==> src/rtl/low_power_instr_issue.sv <==
// ============================================================================
// low_power_instr_issue : FIFO-buffered issue stage with bubbles, illegal drop
// Revision 1.0
// ============================================================================
`default_nettype none

module low_power_instr_issue #(
  parameter int DEPTH          = 4,
  parameter int BRANCH_BUBBLES = 2,
  parameter int LOAD_BUBBLES   = 1
) (
  input  logic        clk,
  input  logic        rst_n,
  input  logic        in_valid,
  input  logic [3:0]  in_opcode,
  output logic        in_ready,
  input  logic        flush,
  input  logic        stall,
  output logic [3:0]  opcode,
  output logic        valid,
  output logic        illegal,
  output logic        idle,
  output logic [15:0] issued
);

  localparam int            AW          = $clog2(DEPTH);
  localparam logic [AW:0]   FULL_COUNT  = (AW+1)'(DEPTH);
  localparam logic [AW:0]   ONE_COUNT   = (AW+1)'(1);
  localparam logic [AW-1:0] ONE_PTR     = AW'(1);
  localparam logic [2:0]    BRANCH_LOAD = 3'(BRANCH_BUBBLES);
  localparam logic [2:0]    LOAD_LOAD   = 3'(LOAD_BUBBLES);
  localparam logic [3:0]    OP_LOAD     = 4'b0110;
  localparam logic [3:0]    OP_BRANCH   = 4'b1000;
  localparam logic [3:0]    OP_JUMP     = 4'b1001;

  typedef enum logic [1:0] {
    S_IDLE   = 2'd0,
    S_ISSUE  = 2'd1,
    S_BUBBLE = 2'd2
  } state_t;

  state_t        state;
  state_t        state_next;
  logic [3:0]    mem [DEPTH];
  logic [AW-1:0] rd_ptr;
  logic [AW-1:0] wr_ptr;
  logic [AW:0]   count;
  logic [AW:0]   count_next;
  logic [2:0]    bcnt;
  logic [2:0]    bcnt_next;
  logic [2:0]    bubble_load;
  logic [3:0]    head;
  logic          head_legal;
  logic          push;
  logic          pop;
  logic          issue_now;
  logic          drop_now;

  assign in_ready   = (count != FULL_COUNT);
  assign idle       = (state == S_IDLE);
  assign head       = mem[rd_ptr];
  assign head_legal = (head[3:2] != 2'b11);

  // in_ready comes from the registered count, so a simultaneous pop never frees a slot for a push.
  assign push      = in_valid && in_ready && !flush;
  assign pop       = !flush && !stall && (state != S_BUBBLE) && (count != '0);
  assign issue_now = pop && head_legal;
  assign drop_now  = pop && !head_legal;

  always_comb begin
    bubble_load = 3'd0;
    if (head == OP_BRANCH || head == OP_JUMP) begin
      bubble_load = BRANCH_LOAD;
    end else if (head == OP_LOAD) begin
      bubble_load = LOAD_LOAD;
    end
  end

  always_comb begin
    count_next = count;
    if (flush) begin
      count_next = '0;
    end else begin
      case ({push, pop})
        2'b10:   count_next = count + ONE_COUNT;
        2'b01:   count_next = count - ONE_COUNT;
        default: count_next = count;
      endcase
    end
  end

  always_comb begin
    state_next = state;
    bcnt_next  = bcnt;
    if (flush) begin
      state_next = S_IDLE;
      bcnt_next  = 3'd0;
    end else if (state == S_BUBBLE) begin
      // Bubbles keep counting through stalls; leaving depends on what the FIFO holds next.
      bcnt_next = (bcnt != 3'd0) ? bcnt - 3'd1 : 3'd0;
      if (bcnt <= 3'd1) begin
        state_next = (count_next != '0) ? S_ISSUE : S_IDLE;
      end
    end else if (issue_now && bubble_load != 3'd0) begin
      state_next = S_BUBBLE;
      bcnt_next  = bubble_load;
    end else begin
      state_next = (count_next != '0) ? S_ISSUE : S_IDLE;
    end
  end

  always_ff @(posedge clk) begin
    if (push) begin
      mem[wr_ptr] <= in_opcode;
    end
  end

  always_ff @(posedge clk or negedge rst_n) begin
    if (!rst_n) begin
      state  <= S_IDLE;
      bcnt   <= 3'd0;
      count  <= '0;
      rd_ptr <= '0;
      wr_ptr <= '0;
    end else begin
      state <= state_next;
      bcnt  <= bcnt_next;
      count <= count_next;
      if (flush) begin
        rd_ptr <= '0;
        wr_ptr <= '0;
      end else begin
        if (push) begin
          wr_ptr <= wr_ptr + ONE_PTR;
        end
        if (pop) begin
          rd_ptr <= rd_ptr + ONE_PTR;
        end
      end
    end
  end

  // opcode only moves on an actual issue, keeping the control-unit bus quiet otherwise.
  always_ff @(posedge clk or negedge rst_n) begin
    if (!rst_n) begin
      opcode  <= 4'd0;
      valid   <= 1'b0;
      illegal <= 1'b0;
      issued  <= 16'd0;
    end else begin
      valid   <= issue_now;
      illegal <= drop_now;
      if (issue_now) begin
        opcode <= head;
        issued <= issued + 16'd1;
      end
    end
  end

endmodule

`default_nettype wire

==> config.mk <==
export PLATFORM = ihp-sg13g2
export DESIGN_NAME = low_power_instr_issue
export DESIGN_NICKNAME = d
export VERILOG_FILES = /design/src/rtl/low_power_instr_issue.sv
export SDC_FILE = /design/constraint.sdc
export NUM_CORES = 1
export LEC_CHECK = 0
export ABC_AREA = 1
export BUFFER_PORTS_ARGS = -buffer_cell sg13g2_buf_2
export CORE_UTILIZATION = 25
export DETAILED_ROUTE_END_ITERATION = 10
export MAX_ROUTING_LAYER = Metal4
export PLACE_DENSITY = 0.44
export SLEW_MARGIN = 5
export SYNTH_ARGS = -nofsm -noshare
export SYNTH_HDL_FRONTEND = slang
export SYNTH_SLANG_ARGS = --single-unit
==> constraint.sdc <==
create_clock -name clk -period 3.85 [get_ports clk]
set_input_delay 0.1925 -clock clk [delete_from_list [all_inputs] [get_ports clk]]
set_output_delay 0.1925 -clock clk [all_outputs]
set_load 0.03 [all_outputs]
* Word-level counts from Yosys, hierarchy flattened
Memories as Yosys holds them, arrays and structs flattened.
Cells that the tools add are included.
** Word-level totals
- Bits in registers :: 34
- Bits in writable memories :: 16
- Bits of input ports :: 9
- Output and inout bits :: 24
- Word-level logic and storage cells :: 66
- Memories kept :: 1
** Memory list
- mem :: words 4, bits a word 4, read ports 1, clocked after memory_dff 0, wr ports 1, line 44 : logic [3:0] mem [DEPTH];
** Operators by class
- $add $sub $neg :: 6
- $lt $le $gt $ge :: 1
- Eq/ne operators :: 10
- Mux-type cells :: 19
- Reduce and logical (&&, ||, !) cells :: 20
** Operators by type and width (count)
- $mux 3 :: 6
- $add 16x1->16 const B :: 1
- $mux 2 :: 8
- $reduce_bool 3->1 :: 5
- $eq 4x4->1 const B :: 2
- $logic_and 1x1->1 :: 8
- $pmux 3 s2 :: 1
- $sub 3x1->3 const B :: 2
- $add 2x1->2 const B :: 2
- $eq 2x2->1 const B :: 2
- $eq 4x3->1 const B :: 1
- $mux 1 :: 4
- $ne 2x2->1 const B :: 2
- $reduce_bool 2->1 :: 2
- $add 3x1->3 const B :: 1
- $le 3x1->1 const B :: 1
- $logic_not 1->1 :: 3
- $ne 3x2->1 const B :: 1
- $ne 3x3->1 const B :: 1
- $eq 2x1->1 const B :: 1
- $logic_not 2->1 :: 1
- $logic_or 1x1->1 :: 1

* Depth between registers and ports, before layout
Gate-level depths: netlist (run 1).
- Depth in word-level cells :: 12
- Mapped depth :: 13
- Gate-level depth less buffers :: 13

* Worst setup path after synthesis (run 1)
OpenSTA, ideal clock, no wires.
- Path kind :: register to register
- Start :: register issued[0]
- End :: register issued[15]
- Arrival :: 1.276 ns
- Path slack :: 2.454 ns
- Stages on the path, launching flop included :: 10
- Cell sequence :: dfrbpq_1 nand2_1 nor2_2 nand3_1 nor2_1 nand4_1 nor3_2 nand4_1 nor3_2 nor2_1
** Between the ends
- Cells in the longest elaborated chain, start to end :: 1
** Ends and longest elaborated chain
- from (decl) :: line 23 : output logic [15:0] issued
- from (signal assigned) :: line 155 : issued <= issued + 16'd1;
- $add 16x1->16 :: line 155
No other way between the ends.
A chain may end at the register's enable or synchronous reset.

* Final worst setup path (run 1)
- Start :: register rd_ptr[0]
- End :: register bcnt[0]
** Between the ends
- Cells in the longest elaborated chain, start to end :: 7
- Elaborated cells between the ends (all ways) :: 15
- Those cells by class :: eq/ne (4); mux (5); reduce/logical (5); memory (1)
** Ends and longest elaborated chain
- from (decl) :: line 45 : logic [AW-1:0] rd_ptr;
- from (signal assigned) :: line 137 : rd_ptr <= rd_ptr + ONE_PTR;
- $mem_v2 4x4 *
- $eq 4x3->1 or $eq 4x4->1 (tied branches) :: line 74, 72
- $mux 1 or $logic_or 1x1->1 (tied branches) :: line 74, 72
- $mux 3 :: line 72 : if (head == OP_BRANCH || head == OP_JUMP) begin
- $reduce_bool 3->1 or $mux 3 (tied branches) :: line 104 : end else if (issue_now && bubble_load != 3'd0) begin
- $logic_and 1x1->1 or $mux 3 (tied branches) :: line 104, 98
- $reduce_bool 3->1 (no line) or $mux 3 (tied branches)
- to (signal assigned) :: line 127 : bcnt <= bcnt_next;
- to (decl) :: line 49 : logic [2:0] bcnt;
Every way passes the cells marked *; elsewhere a longest branch is shown, timed or not. The select of a mux whose other input is x is not followed.

==> flow_metrics.tcl, run 1 <==
set metrics [dict create \
    status "complete, no violations" \
    cpMaxStageDelayCell "dfrbpq_1" \
    grt_pass1_wl_mm 11.94 \
    coreArea_mm2 0.01678 \
    crit_chain "buf_1 -> nand2_1 -> nand2_1 -> nor2_1 -> nor2_1 -> nor2b_1 -> nand4_1 -> a21o_1 -> nand2b_1 -> o21ai_1 -> o21ai_1" \
    ant_nets 0 \
    cts-root-buf "buf_4" \
    clk_pin_slew_ps 50 \
    gp_congestion 0.6176 \
    clk_latency_ps 240 \
    fp-row-count 34 \
    clkSinkCount 50 \
    hold_viol_final 0 \
    wl_metal4_um 27 \
    leakagePower_nw 750.5 \
    timing.setup.tns_ps 0 \
    slew_headroom_pct 90.75 \
    cts_buffers 9 \
    crit_type "reg2reg" \
    rsz0062_at_grt "false" \
    synthCells 262 \
    path_max_fanout 7 \
    holdBufCountCts 0 \
    grt_max_degree 9 \
    ys_seq_area_share_pct 57.20 \
    cp.required_ps 3960 \
    placed_area_mm2 0.004716 \
    worstHoldPathCells 2 \
    hpwl_mm 5.718 \
    wl_per_cell_um 22.44 \
    drv_cap 0 \
    die_h_um 165.9 \
    synth.distinct_cells 24 \
    drive_above_1_share_pct 15.45 \
    final_cell_mix "nand2_1 (57), dfrbpq_1 (50), inv_1 (33)" \
    cts_resized 0 \
    tightest_slew_ps 231.9 \
    start_kind "flip-flop" \
    start_util_pct 25.52 \
    fin_nets 335 \
    overflow 0 \
    ys_ff_latch 50 \
    syn_area_per_cell_um2 16.34 \
    grt_pass1_vias 1929 \
    drv_fanout 0 \
    grt_usage_pct 5.328 \
    cts_tree "built" \
    firstDrtPassIters 4 \
    htreeDepth 3 \
    antenna_found_initial 0 \
    io_pins 33 \
    worstPathArrival_ps 1700 \
    numPortBuffers 32 \
    vias_per_cell 5.509 \
    min_path_type "in2reg" \
    postCtsSetupBuffers 0 \
    max_stage_delay_ps 270 \
    drt_drc_violations_left 0 \
    fin_skew_ps 4.708 \
    final_common_cell "nand2_1" \
    clock_path_buffers 2 \
    via_count 1818 \
    period_needed_ps 1596 \
    fmax_mhz 626.6 \
    taps 0 \
    synth_ff_type "dfrbpq_1" \
    ir_drop_uv 2235 \
    antenna_cells 0 \
    setup-violations-final 0 \
    finalInstanceArea_mm2 0.004879 \
    syn_area_mm2 0.004282 \
    fin_crit_sh_pct 41.45 \
    reg2reg_slack_ps 2250 \
    slew_viol_final 0 \
    route.metal3.wl_mm 3.487 \
    fp.dieW_um 165.9 \
    critPathCaptureType "flip-flop" \
    drt_iter0_markers 87 \
    p_per_area_mw_per_mm2 261.1 \
    syn2layout_area_growth_pct 13.94 \
    dieArea_mm2 0.02751 \
    reg2reg_depth 11 \
    fillerInstances 1166 \
    routed_wl_mm 7.406 \
    wl_metal2_mm 3.891 \
    yosysWarnings 1 \
]
==> logic make-up (layout without fill, tap and decap cells) <==
group / count (synthesis) / in the layout / synth area share [%]
buffers and inverters: 32 / 85 / 4.746
xor gates and xnor gates: 14 / 14 / 4.746
other: 1 / 16 / 0.1695
muxes: 2 / 2 / 0.8475
AOI/OAI and AO/OA: 40 / 40 / 8.644
DFF: 50 / 50 / 57.20
and+or+nand+nor: 123 / 123 / 23.64
==> critical path, delay by kind of cell, from the launching register on <==
kind                   cells  cell delay (ps)
DFF                        1              270
buffers and inverters      1              190
AOI/OAI and AO/OA          3              270
and+or+nand+nor            7              740
==> area by class of cell <==
type	instances	area, µm²	share of cell area [%]
clock buffer	9	130.6	2.678
clock inverter	6	32.66	0.6694
inverter	30	179.6	3.682
multi-input combinational	179	1622	33.25
sequential	50	2449	50.20
tie	16	116.1	2.380
timing repair buffer	40	348.4	7.140
==> through the flow <==
stage | hold WS (ps) | setup slack, ps | power [W] | utilization [%] | std cells
after floorplan | 246.7 | 2454 | 0.001003 | - | 277
after global placement | 262.1 | 2215 | 0.001079 | 28.10 | 315
after detailed placement | 262.9 | 2216 | 0.001080 | 28.10 | 315
after CTS | 146.0 | 2209 | 0.001288 | 29.08 | 330
after global routing | 136.8 | 2033 | 0.001333 | 29.08 | 330
final | 158.7 | 2254 | 0.001274 | 29.08 | 330
==> flip-flops by register name (all words and copies together) (netlist names) <==
signal,count
issued,16
mem,16
opcode,4
bcnt,3
count,3
rd_ptr,2
state,2
wr_ptr,2
illegal,1
valid,1
==> synth_stat cells (all sizes together), types with 2 or more instances <==
master / n / area, µm²
nand2: 58 / 424.6
dfrbpq: 50 / 2449
inv: 30 / 179.6
o21ai: 30 / 272.2
nor2: 28 / 210.5
xnor2: 12 / 174.2
nor3: 11 / 128.8
nand3: 9 / 81.65
a21oi: 8 / 72.58
nor2b: 8 / 72.58
nand4: 5 / 54.43
nand2b: 3 / 27.22
a21o: 2 / 25.40
buf: 2 / 23.59
mux2: 2 / 36.29
xor2: 2 / 29.03
==> final timing paths <==
path | startpoint | to
max in group asynchronous | rst_n | bcnt[0]
min | flush | rd_ptr[0]
max | rd_ptr[0] | bcnt[0]
min in group asynchronous | rst_n | opcode[1]
min reg2reg | bcnt[2] | bcnt[2]
max reg2reg | rd_ptr[0] | bcnt[0]
==> per-layer routing <==
layer,share of wire [%],vias to the layer above,global-route usage (%)
Metal5,0,-,-
Metal4,0.36,0,0
Metal3,47,9,6.506
Metal2,53,809,9.101
Metal1,-,1000,-
==> power by group <==
group | switching, W | internal (W)
combinational | 0.000117 | 0.0000756
clock | 0.000119 | 0.0000909
sequential | 0.0000435 | 0.000828
Note: power is estimated with default switching activity, not from simulation.
==> inputs of run 2 (changes only) <==
==> constraint.sdc (replaced) <==
create_clock -name clk -period 1.5 [get_ports clk]
set_input_delay 0.075 -clock clk [delete_from_list [all_inputs] [get_ports clk]]
set_output_delay 0.075 -clock clk [all_outputs]
set_load 0.03 [all_outputs]
==> run 2 against run 1 <==
Sequential share of layout area is 1.4 points lower. Global-route usage is 0.21 points higher. Sequential power grew to 2.5 times the previous value. Total power increased to 2.6 times the previous value. Largest power group unchanged. Clock skew hardly changed. Cell area grew 3.3%. Core utilization grew 0.95 points. Worst hold slack lost 110 ps. Via count increased by 4.0%. Critical path depth fell by 1.
==> flow_metrics.tcl, run 2 (same netlist as run 1, synthesis figures left out) <==
set metrics [dict create \
    numPortBuffers 32 \
    routed_wl_mm 7.876 \
    fin_skew_ps 5.092 \
    grt_pass1_vias 1947 \
    fin_crit_sh_pct 89.66 \
    start_util_pct 25.52 \
    wl_per_cell_um 22.70 \
    taps 0 \
    fin_nets 352 \
    final_cell_mix "nand2_1 (56), dfrbpq_1 (45), buf_2 (34)" \
    slew_viol_final 0 \
    placed_cells 325 \
    drt_iter0_markers 84 \
    rr_startpoint "issued[2]" \
    p_per_area_mw_per_mm2 657.5 \
    period_needed_ps 1345 \
    fmax_mhz 743.6 \
    min_to "rd_ptr[1]" \
    min_path_type "in2reg" \
    cts_tree "built" \
    cts-root-buf "buf_4" \
    syn2layout_area_growth_pct 17.67 \
    drive_above_1_share_pct 18.44 \
    clock_path_buffers 2 \
    drv_cap 0 \
    grt_max_degree 9 \
    clk_pin_slew_ps 50 \
    htreeDepth 3 \
    coreArea_mm2 0.01678 \
    path_max_fanout 3 \
    status "complete, no violations" \
    cp.required_ps 1620 \
    die_h_um 165.9 \
    via_count 1890 \
    critPathCaptureType "flip-flop" \
    antenna_found_initial 0 \
    slew_headroom_pct 90.14 \
    drv_fanout 0 \
    final_common_cell "nand2_1" \
    hold_viol_final 0 \
    worstPathArrival_ps 1460 \
    grt_pass1_wl_mm 12.35 \
    worstHoldPathCells 2 \
    instances_no_fill 347 \
    hpwl_mm 5.880 \
    placed_area_mm2 0.004790 \
    dieArea_mm2 0.02751 \
    fp-row-count 34 \
    fp.dieW_um 165.9 \
    antenna_cells 0 \
    ir_drop_uv 5313 \
    holdBufCountCts 0 \
    fin_ws_ps 155.1 \
    grt_usage_pct 5.541 \
    overflow 0 \
    reg2reg_slack_ps 160 \
    clkSinkCount 50 \
    cts_buffers 9 \
    reg_top3 "issued x16, mem x16, opcode x4" \
    leakagePower_nw 741.7 \
    reg2reg_depth 10 \
    crit_start "issued[2]" \
    dp_slack_ps 46.59 \
    gp_congestion 0.6209 \
    io_pins 33 \
    min_from "flush" \
    finalInstanceArea_mm2 0.005039 \
    tightest_slew_ps 247.3 \
    firstDrtPassIters 4 \
    crit_type "reg2reg" \
    worstReg2RegEnd "issued[15]" \
    clk_latency_ps 240 \
    start_kind "flip-flop" \
    ant_nets 0 \
    vias_per_cell 5.447 \
    drt_drc_violations_left 0 \
    setup-violations-final 0 \
    timing.setup.tns_ps 0 \
]
## run 2: changes by cell type in the layout (fill, tap and decap cells not counted), sizes merged
cell and delta:
buf +17
## run 2: metrics by stage
stage	hold slack (ps)	power (W)	util [%]
global route	31.61	0.003482	30.03
detailed placement	262.1	0.002790	28.55
floorplan	133.7	0.002574	-
global placement	263.5	0.002787	28.55
finish	50.30	0.003313	30.03
CTS	40.95	0.003343	29.52
## run 2: worst max-delay path by stage
stage / cells past startpoint / slack (ps) / to
after detailed placement: 11 / 50 / bcnt[0]
final: 10 / 160 / issued[15]
after CTS: 10 / 20 / bcnt[1]
after global placement: 11 / 60 / bcnt[1]
after global routing: 12 / -20 / issued[15]
after floorplan: 9 / 100 / issued[15]
## run 2: power breakdown
part | switching [W] | internal, W
clock network | 0.000307 | 0.000233
logic | 0.000331 | 0.000216
registers | 0.0000951 | 0.00213
## run 2: layer usage
layer	routed length, µm	part of all wire [%]	GRT usage (%)	up-vias
Metal1	-	-	-	1035
Metal2	4194	53	9.545	840
Metal3	3620	46	6.705	15
Metal4	61	0.77	0	0
Metal5	0	0	-	-
## run 2: critical path: stages, from the launching register on
cell      delay [ps]
dfrbpq_2         210
nand2_2           70
nor2_2            90
nand3_1          150
nor2_2            90
nand3_1          120
nor3_2           130
nand4_1          130
nor3_1           130
nor2b_1           50
nor2_1            60
## run 2: timing repair
item                       in CTS  in global routing
resized for setup               0                 13
setup buffers                   0                  7
setup endpoints to repair       0                 22
hold endpoints to repair        0                  0
## run 2: area by class of cell
type	count	area [µm²]
tie	16	116.1
sequential	50	2459
multi-input combinational	179	1637
fill	1179	11740
clock buffer	9	130.6
inverter	30	181.4
clock inverter	6	32.66
timing repair buffer	57	482.6
==> inputs of run 3 (changes only) <==
--- a/config.mk
+++ b/config.mk
@@ -5,7 +5,6 @@
 export SDC_FILE = /design/constraint.sdc
 export NUM_CORES = 1
 export LEC_CHECK = 0
-export ABC_AREA = 1
 export BUFFER_PORTS_ARGS = -buffer_cell sg13g2_buf_2
 export CORE_UTILIZATION = 25
 export DETAILED_ROUTE_END_ITERATION = 10
==> run 3 against run 2 <==
Register-to-register slack barely moved. Die area fell by 0.40%. Combinational power is 6.2% lower. Cell area fell by 2.1%. Cell count decreased by 18%. Largest power group unchanged. Count of clock-buffer cells in the layout unchanged. Total power is 1.7% lower. Via count decreased by 13%. First-iteration DRC count shrank 20%.
==> flow_metrics.tcl, run 3 <==
set metrics [dict create \
    cts_buffers 9 \
    path_max_fanout 4 \
    leakagePower_nw 756.5 \
    start_util_pct 25.48 \
    min_path_type "in2reg" \
    antenna_found_initial 0 \
    timing.setup.tns_ps 0 \
    tightest_slew_ps 283.0 \
    fin_skew_ps 3.474 \
    status "complete, no violations" \
    min_to "mem[2][0]" \
    synth_commonest_cells "dfrbpq_1 (50), nor2_1 (20), mux2_1 (19), xnor2_1 (15)" \
    ys_seq_area_share_pct 57.50 \
    rr_startpoint "rd_ptr[0]" \
    drive_above_1_share_pct 15.90 \
    fin_hold_ws_ps 50.72 \
    slew_headroom_pct 88.71 \
    multi_input_area_mm2 0.001702 \
    drt_drc_violations_left 0 \
    fp.dieW_um 165.5 \
    clk_latency_ps 230 \
    worstPathArrival_ps 1440 \
    worstHoldPathCells 2 \
    clock_path_buffers 2 \
    overflow 0 \
    clk_pin_slew_ps 50 \
    wl_metal4_um 37 \
    via_count 1644 \
    grt_pass1_vias 1753 \
    p_per_area_mw_per_mm2 659.8 \
    min_from "in_opcode[0]" \
    die_h_um 165.5 \
    fmax_mhz 750.2 \
    fin_crit_sh_pct 88.86 \
    worstReg2RegEnd "state[0]" \
    reg2reg_slack_ps 170 \
    synth_ff_type "dfrbpq_1" \
    htreeDepth 3 \
    synth.distinct_cells 29 \
    rsz0062_at_grt "false" \
    reg_top3 "issued x16, mem x16, opcode x4" \
    cp.required_ps 1610 \
    yosysMostFrequentCell "dfrbpq_1" \
    holdBufCountCts 0 \
    slew_viol_final 0 \
    drt_iter0_markers 67 \
    vias_per_cell 5.809 \
    drv_fanout 0 \
    reg2reg_depth 6 \
    io_pins 33 \
    regArea_mm2 0.002449 \
    antenna_cells 0 \
    fp-row-count 34 \
    grt_max_degree 9 \
    period_needed_ps 1333 \
    total_power_w 0.003255 \
    ant_nets 0 \
    wl_per_cell_um 24.69 \
    yosysWarnings 1 \
    wl_metal2_mm 3.820 \
    hpwl_mm 5.374 \
    gp_congestion 0.5539 \
    drv_cap 0 \
    firstDrtPassIters 4 \
    crit_type "reg2reg" \
    synthCells 204 \
    ir_drop_uv 5656 \
    final_common_cell "dfrbpq_1" \
    setup-violations-final 0 \
    cts-root-buf "buf_4" \
    syn2layout_area_growth_pct 15.80 \
    route.metal3.wl_mm 3.129 \
    taps 0 \
    coreArea_mm2 0.01672 \
    cts_tree "built" \
    routed_wl_mm 6.987 \
    final_cell_mix "dfrbpq_1 (50), buf_2 (34), nor2_1 (20), buf_1 (20), mux2_1 (19)" \
    critPathCaptureType "flip-flop" \
    dieArea_mm2 0.02740 \
    fillerInstances 1112 \
    clkSinkCount 50 \
    synth_area_leaders "dfrbpq_1 (57%), mux2_1 (8.1%), xnor2_1 (5.1%)" \
    synth.top_cell.area_share_pct 57.50 \
    numPortBuffers 32 \
    ys_ff_latch 50 \
    grt_usage_pct 5.208 \
    synth_area_leader_cell "dfrbpq_1" \
    grt_pass1_wl_mm 11.29 \
    syn_area_mm2 0.004260 \
    syn_area_per_cell_um2 20.88 \
    fin_nets 288 \
    hold_viol_final 0 \
    start_kind "flip-flop" \
]
-- run 3: changes by cell type after synthesis, sizes merged, moves of 8 or more --
cell,before,now
mux2,2,19
inv,30,9
nor2,28,20
nand2,58,8
nor4,0,8
o21ai,30,5
-- run 3: final cells by class --
type                    instances  share of cell area, %
flip-flops and latches         50                  49.65
repair buffers                 54                  9.195
tie cells                      16                  2.354
multi-input cells             139                  34.50
clock inverters                 6                 0.6620
inverters                       9                 0.9930
clock buffers                   9                  2.648
-- run 3: worst max path at each step --
stage / start / endpoint / cells after the start
6_report: rd_ptr[0] / state[0] / 6
5_1_grt: rd_ptr[0] / bcnt[1] / 6
4_1_cts: rd_ptr[0] / issued[14] / 5
3_5_place_dp: rd_ptr[0] / issued[15] / 5
3_3_place_gp: rd_ptr[0] / issued[11] / 5
2_1_floorplan: rd_ptr[0] / issued[11] / 6
-- run 3: cells by family (layout without fill, tap and decap cells) --
| logic type | after synthesis | in the layout | synth area share, % |
|---|---|---|---|
| AO/OA/AOI/OAI | 16 | 16 | 3.876 |
| XOR/XNOR | 21 | 21 | 7.155 |
| buffers and inverters | 14 | 78 | 2.385 |
| flip-flops | 50 | 50 | 57.50 |
| multiplexers | 23 | 23 | 11.67 |
| other | 1 | 16 | 0.1704 |
| AND/OR/NAND/NOR | 79 | 79 | 17.25 |
-- run 3: what timing repair did --
action                                  in CTS  in global routing
endpoints found under the setup margin       0                  2
resized for setup                            0                  0
setup buffers                                0                  3
-- run 3: critical path, stage by stage, from the launching register on --
cell	delay, ps
dfrbpq_1	240
buf_1	190
mux4_1	280
nand2b_1	110
nor3_1	190
or3_1	150
nor4_1	50
-- run 3: power breakdown --
part | switching [W] | internal [W]
registers | 0.0000959 | 0.00212
logic | 0.000273 | 0.000241
clock network | 0.000290 | 0.000233
-- run 3: stage by stage --
| stage | std cells | utilization [%] | instance area, µm² | setup slack, ps |
|---|---|---|---|---|
| finish | 283 | 29.51 | 4933 | 167.0 |
| global route | 283 | 29.51 | 4933 | 43.45 |
| CTS | 280 | 29.37 | 4910 | 83.80 |
| detailed placement | 265 | 28.39 | 4746 | 138.8 |
| global placement | 265 | 28.39 | 4746 | 149.0 |
| floorplan | 219 | - | 4369 | 169.2 |
-- run 3: metal layers --
metal | global-route usage, % | part of all wire [%] | vias up
Metal1 | - | - | 899
Metal2 | 9.322 | 55 | 734
Metal3 | 6.053 | 45 | 11
Metal4 | 0 | 0.53 | 0
Metal5 | - | 0 | -
